[config.mk]
export PLATFORM = asap7
export DESIGN_NAME = ps2_host_tx
export DESIGN_NICKNAME = d
export VERILOG_FILES = /design/src/rtl/ps2_host_tx.sv
export SDC_FILE = /design/constraint.sdc
export NUM_CORES = 1
export LEC_CHECK = 0
export ABC_AREA = 1
export BUFFER_PORTS_ARGS = -buffer_cell BUFx2_ASAP7_75t_R
export CAP_MARGIN = 20
export CORE_MARGIN = 3
export CORE_UTILIZATION = 50
export CORNER = BC
export CTS_BUF_LIST = BUFx4_ASAP7_75t_R
export DETAILED_ROUTE_END_ITERATION = 16
export PLACE_DENSITY = 0.74
export SLEW_MARGIN = 15
export SYNTH_ARGS = -nofsm -noshare
export SYNTH_HDL_FRONTEND = slang
export SYNTH_SLANG_ARGS = --single-unit
[constraint.sdc]
# times in ps, capacitances in fF
create_clock -name CLOCK_50 -period 270 [get_ports CLOCK_50]
set_input_delay 40.5 -clock CLOCK_50 [delete_from_list [all_inputs] [get_ports CLOCK_50]]
set_output_delay 40.5 -clock CLOCK_50 [all_outputs]
set_load 5 [all_outputs]
[src/rtl/ps2_host_tx.sv]
// PS/2 host-to-device transmitter: inhibit, request-to-send, then shifts one odd-parity
// byte out on device clock falls and samples the device ACK on the 11th fall.
module ps2_host_tx #(
  parameter int unsigned INHIBIT_CYCLES = 5000,
  parameter int unsigned START_TIMEOUT  = 750000,
  parameter int unsigned PACKET_TIMEOUT = 100000,
  parameter int unsigned FILTER_LEN     = 4
) (
  input  logic       CLOCK_50,
  input  logic       reset,
  input  logic [7:0] tx_data,
  input  logic       tx_valid,
  output logic       tx_ready,
  input  logic       ps2_clk_in,
  input  logic       ps2_dat_in,
  output logic       ps2_clk_oe,
  output logic       ps2_dat_oe,
  output logic       busy,
  output logic       rx_inhibit,
  output logic       tx_done,
  output logic       tx_ack_ok,
  output logic       tx_error
);

  localparam int FCW = $clog2(FILTER_LEN) + 1;
  localparam logic [FCW-1:0] FLT_LAST = FCW'(FILTER_LEN - 1);
  localparam logic [19:0] INH_LAST   = 20'(INHIBIT_CYCLES - 1);
  localparam logic [19:0] START_LAST = 20'(START_TIMEOUT - 1);
  localparam logic [19:0] PKT_LAST   = 20'(PACKET_TIMEOUT - 1);

  typedef enum logic [2:0] {
    S_IDLE, S_INHIBIT, S_REQ, S_BITS, S_WAIT_IDLE
  } state_e;

  // Index 0 = clock line, index 1 = data line.
  logic [1:0]          sync1_q, sync2_q, filt_q;
  logic [1:0][FCW-1:0] fcnt_q;
  logic                fall;

  // NOTE: sequential state uses non-blocking assignments only, so every flop samples
  // the pre-edge value of its neighbours regardless of statement order.
  always_ff @(posedge CLOCK_50) begin
    if (reset) begin
      sync1_q <= 2'b11;
      sync2_q <= 2'b11;
      filt_q  <= 2'b11;
      fcnt_q  <= '0;
    end else begin
      sync1_q <= {ps2_dat_in, ps2_clk_in};
      sync2_q <= sync1_q;
      for (int i = 0; i < 2; i++) begin
        if (sync2_q[i] == filt_q[i]) begin
          fcnt_q[i] <= '0;
        end else if (fcnt_q[i] == FLT_LAST) begin
          filt_q[i] <= sync2_q[i];
          fcnt_q[i] <= '0;
        end else begin
          fcnt_q[i] <= fcnt_q[i] + FCW'(1);
        end
      end
    end
  end

  // Fires in the cycle the filtered clock is about to switch from high to low.
  assign fall = filt_q[0] & ~sync2_q[0] & (fcnt_q[0] == FLT_LAST);

  state_e      state_q, state_d;
  logic [19:0] cnt_q, cnt_d;
  logic [3:0]  bit_q, bit_d;
  logic [9:0]  shreg_q, shreg_d;
  logic        ack_q, ack_d;

  always_ff @(posedge CLOCK_50) begin
    if (reset) begin
      state_q <= S_IDLE;
      cnt_q   <= '0;
      bit_q   <= '0;
      shreg_q <= '0;
      ack_q   <= 1'b0;
    end else begin
      state_q <= state_d;
      cnt_q   <= cnt_d;
      bit_q   <= bit_d;
      shreg_q <= shreg_d;
      ack_q   <= ack_d;
    end
  end

  // NOTE: every combinational output gets a default before the case, so no path
  // through the state decode can leave a value unassigned and infer a latch.
  always_comb begin
    state_d    = state_q;
    cnt_d      = cnt_q + 20'd1;
    bit_d      = bit_q;
    shreg_d    = shreg_q;
    ack_d      = ack_q;
    ps2_clk_oe = 1'b0;
    ps2_dat_oe = 1'b0;
    tx_done    = 1'b0;
    tx_error   = 1'b0;
    unique case (state_q)
      S_IDLE: begin
        cnt_d = '0;
        if (tx_valid) begin
          shreg_d = {1'b1, ~^tx_data, tx_data};
          ack_d   = 1'b0;
          state_d = S_INHIBIT;
        end
      end
      S_INHIBIT: begin
        ps2_clk_oe = 1'b1;
        if (cnt_q == INH_LAST) begin
          cnt_d   = '0;
          state_d = S_REQ;
        end
      end
      S_REQ: begin
        ps2_dat_oe = 1'b1;
        if (cnt_q == START_LAST) begin
          tx_error = 1'b1;
          state_d  = S_IDLE;
        end else if (fall) begin
          cnt_d   = '0;
          bit_d   = '0;
          state_d = S_BITS;
        end
      end
      S_BITS: begin
        ps2_dat_oe = ~shreg_q[0];
        if (cnt_q == PKT_LAST) begin
          tx_error = 1'b1;
          ack_d    = 1'b0;
          state_d  = S_IDLE;
        end else if (fall) begin
          if (bit_q == 4'd9) begin
            // 11th fall: the device holds data low here to acknowledge.
            ack_d   = ~filt_q[1];
            state_d = S_WAIT_IDLE;
          end else begin
            shreg_d = shreg_q >> 1;
            bit_d   = bit_q + 4'd1;
          end
        end
      end
      S_WAIT_IDLE: begin
        // The counter keeps running from BITS so one timer covers the whole packet.
        if (cnt_q == PKT_LAST) begin
          tx_error = 1'b1;
          ack_d    = 1'b0;
          state_d  = S_IDLE;
        end else if (filt_q == 2'b11) begin
          tx_done = 1'b1;
          state_d = S_IDLE;
        end
      end
      default: state_d = S_IDLE;
    endcase
  end

  assign tx_ready   = (state_q == S_IDLE);
  assign busy       = ~tx_ready;
  assign rx_inhibit = busy;
  assign tx_ack_ok  = ack_q;

endmodule

======== Yosys cells after proc, flatten, opt, wreduce, memory -nomap -nowiden ========
Cells that the tools add are included.
operators by class
  multiplexer cells ....................... 39
  bitwise operators ....................... 8
  reduce and logical (&&, ||, !) cells .... 14
  equality and inequality tests ........... 25
  add/sub/neg operators ................... 4
operators with widths
  cell                     count
  $mux W20                 3
  $pmux W20 S3             1
  $mux W10                 4
  $mux W3                  9
  $add A20 B1 Y20 const B  1
  $eq A20 B13 Y1 const B   1
  $eq A20 B17 Y1 const B   1
  $eq A20 B20 Y1 const B   1
  $mux W4                  5
  $pmux W10 S2             1
  $ne A2 B2 Y1 const B     8
  $pmux W3 S5              1
  $eq A3 B2 Y1 const B     4
  $ne A3 B3 Y1 const B     4
  $reduce_and A6 Y1        2
  $mux W1                  11
  $reduce_and A5 Y1        2
  $pmux W4 S2              1
  $reduce_xnor A8 Y1       1
  $add A3 B1 Y3 const B    2
  $not A1 Y1               6
  $reduce_or A3 Y1         2
  $add A4 B1 Y4 const B    1
  $eq A4 B4 Y1 const B     1
  12 further kinds         17
storage, ports and cells
  output and inout bits ................... 8
  register bits after elaboration ......... 50
  input port bits ......................... 13
  word-level logic and storage cells ...... 101

======== Logic depth before layout (Yosys ltp) ========
  depth in word-level cells ............... 6
  mapped depth ............................ 11

======== Least setup slack after synthesis ========
No wires, ideal clock.
  kind .................................... register to output
  start ................................... reg cnt_q[0]
  end ..................................... out tx_error
  setup slack ............................. 67.8 ps
  data required time ...................... 229.5 ps
  cell stages (with the launch flop) ...... 9
  arrival time ............................ 161.7 ps
  cells stage by stage .................... DFFHQNx1 > NOR2x2 > NAND2x2 > INVx5 > AND3x2 > NAND2x1 > OR2x2 > OA21x2 > OAI21x1
on the way
  cells in the longest elaborated chain, start to end .. 3
ends and longest elaborated chain
  item                                                     line           source
  start: declaration                                       68             logic [19:0] cnt_q, cnt_d;
  start signal: assignment                                 82             cnt_q <= cnt_d;
  $eq A20 B20 Y1 / $eq A20 B17 Y1 (equally long branches)  119, 130, 147
  $mux W1, on equally long branches                        119, 130, 147
  $pmux W1 S2 *                                            101            unique case (state_q)
  end: declaration                                         22             output logic tx_error
Every way passes the cells marked *; elsewhere a longest branch is shown, timed or not.

======== Final worst setup path ========
  start ................................... reg cnt_q[16]
  end ..................................... out tx_error
Same word-level chain as after synthesis.

==> out/metrics.yaml <==
detailed_routing:
  vias: 2990
  vias_per_cell: 6.06
  ant_nets: 0
  routedWlPerCell_um: 1.58
  drc_errors: 0
  drt_first_iter_violations: 28
  routed_wl_um: 780
  drt_first_pass_iters: 4
timing:
  slew_violations: 0
  setup_viol: 0
  period_minus_slack_ps: 265
  slew_headroom_pct: 76.9
  max_freq_ghz: 3.78
  fin_ws_ps: 5.24
  hold_viol: 0
  tightest_slew_ps: 73.9
  period_share_pct: 98.1
  finalClockSkew_ps: 3.73
cells_and_area:
  final_nets: 435
  syn2layout_area_growth_pct: 10.0
  antenna_cells: 0
  final_layout_size_suffix_gt1_share_pct: 41.6
  final_util_pct: 58.0
  finalNonFillerCells: 493
die:
  die_x_um: 15.9
  core_area_sq_um: 92.9
  start_util_pct: 52.7
  io_pins: 21
  placementRows: 35
  dieHeight_um: 15.9
  die_area_sq_um: 252
yosys:
  synth_ff_type: "DFFHQNx1"
  syn_area_sq_um: 48.9
  syn_area_per_cell_sq_um: 0.126
  synthCells: 388
  yosysTopAreaCell: "DFFHQNx1"
  yosys.area_share.simple_pct: 39.2
  syn-num-nets: 401
  synth_area_leaders: "DFFHQNx1 (30%), NOR2x2 (11%), NAND2x1 (9.3%)"
  ys_seq_area_share_pct: 29.8
  yosys.area.top_type_share_pct: 29.8
  yosysMostFrequentCell: "NAND2x1"
  ys_ff_latch: 50
  synthXorXnorAreaFrac_pct: 7.87
  ys_types: 33
  synth_comb_area_leader: "simple AND/OR/NAND/NOR gates"
  synth_warnings: 1
  synth_compound_area_share_pct: 15.4
  async_flop_share_pct: 0
  synthAdderAreaFrac_pct: 0
  ys_top_cells_by_count: "NAND2x1 (52), DFFHQNx1 (50), INVx1 (43)"
power_and_ir_drop:
  p_leak_nw: 34.9
  powerDensity_nw_per_um2: 17100
  vdd_ir_drop_max_v: 0.00585
place:
  io_buffers: 20
  hpwl_um: 628
  post-place-ws_ps: 41.9
  place_inst: 470
  gp_congestion: 0.560
critical_path:
  r2r-start: "cnt_q[16]"
  slowest_stage: "DFFHQNx1"
  critical_path_class: "reg2out"
  r2r_slack_ps: 39
  critical-path-top-delay-family: "simple AND/OR/NAND/NOR gates"
  worstPathMaxFanout: 4
  r2r_end: "cnt_q[17]"
  end_kind: "output pin"
  cp.arrival_ps: 224
  cp-start-kind: "flip-flop"
  crit_chain: "NOR2x1, AND4x2, NAND2x2, OR2x2, OA21x2, OAI21x1, BUFx3"
  max_stage_delay_ps: 56
  cp_num_buf_inv: 1
  worstRegToRegCells: 9
  critPathRequiredTime_ps: 230
clock_network:
  clkTransAtPathRegs_ps: 25
  numCtsBuffers: 5
  clkSinkCount: 50
  clockBufferDepth: 2
  ctsHoldBuffers: 0
  clock_latency_ps: 45
  cts_tree: "done"
  cts-root-buf: "BUFx4"
  h-tree-depth: 2
worst_hold_path:
  hp-start: "ps2_dat_in"
  hold_class: "in2reg"
  min_to: "sync1_q[1]"
  worstHoldPathCells: 2
flow_run:
  maxCapViolCount: 0
outcome:
  outcome: "complete, no violations"
global_route:
  gr-total-overflow: 0
  grt_max_degree: 22
  grt_pass1_wl_mm: 1.28
  grt_pass1_vias: 2870
  grt_usage_pct: 3.79
==> cell families after synthesis <==
group                     after synthesis
AOI/OAI and AO/OA                      70
xor gates and xnor gates               24
buffers and inverters                  63
DFF                                    50
and+or+nand+nor                       181
==> area by class of cell <==
type	count	area [sq um]
inverters	51	2.43
clock buffers	5	0.510
multi-input cells	275	30.7
flip-flops and latches	50	14.6
repair buffers	39	3.25
fillers	492	39.0
clock inverters	3	0.248
well taps	70	2.04
==> through the flow <==
| step | power (W) | cell area [sq um] | hold slack [ps] | setup TNS (ps) |
|---|---|---|---|---|
| after floorplan | 0.000761 | 48.9 | 30.4 | 0 |
| after global placement | 0.000776 | 51.4 | 30.9 | 0 |
| after detailed placement | 0.000779 | 51.4 | 31.2 | 0 |
| after CTS | 0.000925 | 52.5 | 6.92 | 0 |
| after global routing | 0.000949 | 53.8 | 5.96 | -0.843 |
| final | 0.000919 | 53.8 | 7.48 | 0 |
==> layer usage <==
layer / global-route usage (%) / routed length [um] / up-vias
M6: 0 / 0 / 0
M2: 8.16 / 309 / 1595
M1: - / - / 1281
M5: 1.21 / 32 / 0
M3: 7.98 / 401 / 94
M7: 0 / 0 / -
M4: 0.880 / 36 / 20
==> sequential cells by signal (all words and copies together) (netlist names) <==
register / cells
bit_q: 4
cnt_q: 20
fcnt_q: 6
filt_q: 2
shreg_q: 10
state_q: 3
sync1_q: 2
sync2_q: 2
tx_ack_ok: 1
==> power breakdown <==
| part | leakage, nW | switching [W] | total [W] | internal (W) |
|---|---|---|---|---|
| logic | 26.1 | 0.000250 | 0.000414 | 0.000164 |
| clock network | 0.560 | 0.0000984 | 0.000150 | 0.0000519 |
| registers | 8.18 | 0.0000244 | 0.000355 | 0.000331 |
| total | 34.9 | 0.000372 | 0.000919 | 0.000546 |
==> worst max-delay path by stage <==
stage	from	endpoint	slack [ps]	cells past startpoint
2_1_floorplan	cnt_q[0]	tx_error	68	8
5_1_grt	cnt_q[3]	tx_error	-0.8	9
3_5_place_dp	cnt_q[0]	shreg_q[6]	42	11
4_1_cts	cnt_q[1]	tx_error	0.1	9
3_3_place_gp	cnt_q[0]	shreg_q[7]	46	11
6_report	cnt_q[16]	tx_error	5	7
==> what timing repair did <==
action | 4_1_cts | 5_1_grt
pin swaps | 0 | 1
gates resized for setup | 1 | 8
setup endpoints to repair | 1 | 1
setup buffers | 3 | 12
==> placed cells by master (no fill, tap or decap) <==
cell and count:
AOI21x1 16, AND4x1 1, INVx1 41, BUFx6f 2, AO21x1 11, INVx5 1, AND4x2 1, XOR2x2 19
INVx2 8, BUFx2 19, AND3x4 1, INVx3 2, OAI21x1 16, AO21x2 8, BUFx3 18, BUFx4 5
NAND2x2 5, DFFHQNx1 46, NOR2x2 37, AND3x1 15, DFFHQNx2 4, INVx4 2, OR4x1 3, AO22x1 1
OAI22x1 1, OA211x2 1, NAND2x1 51, OR2x2 4, XNOR2x2 5, NOR2x1 33, OA21x2 16, AND5x1 1
NAND3x1 11, AND2x2 18
Power figures use the tool's default switching activity.
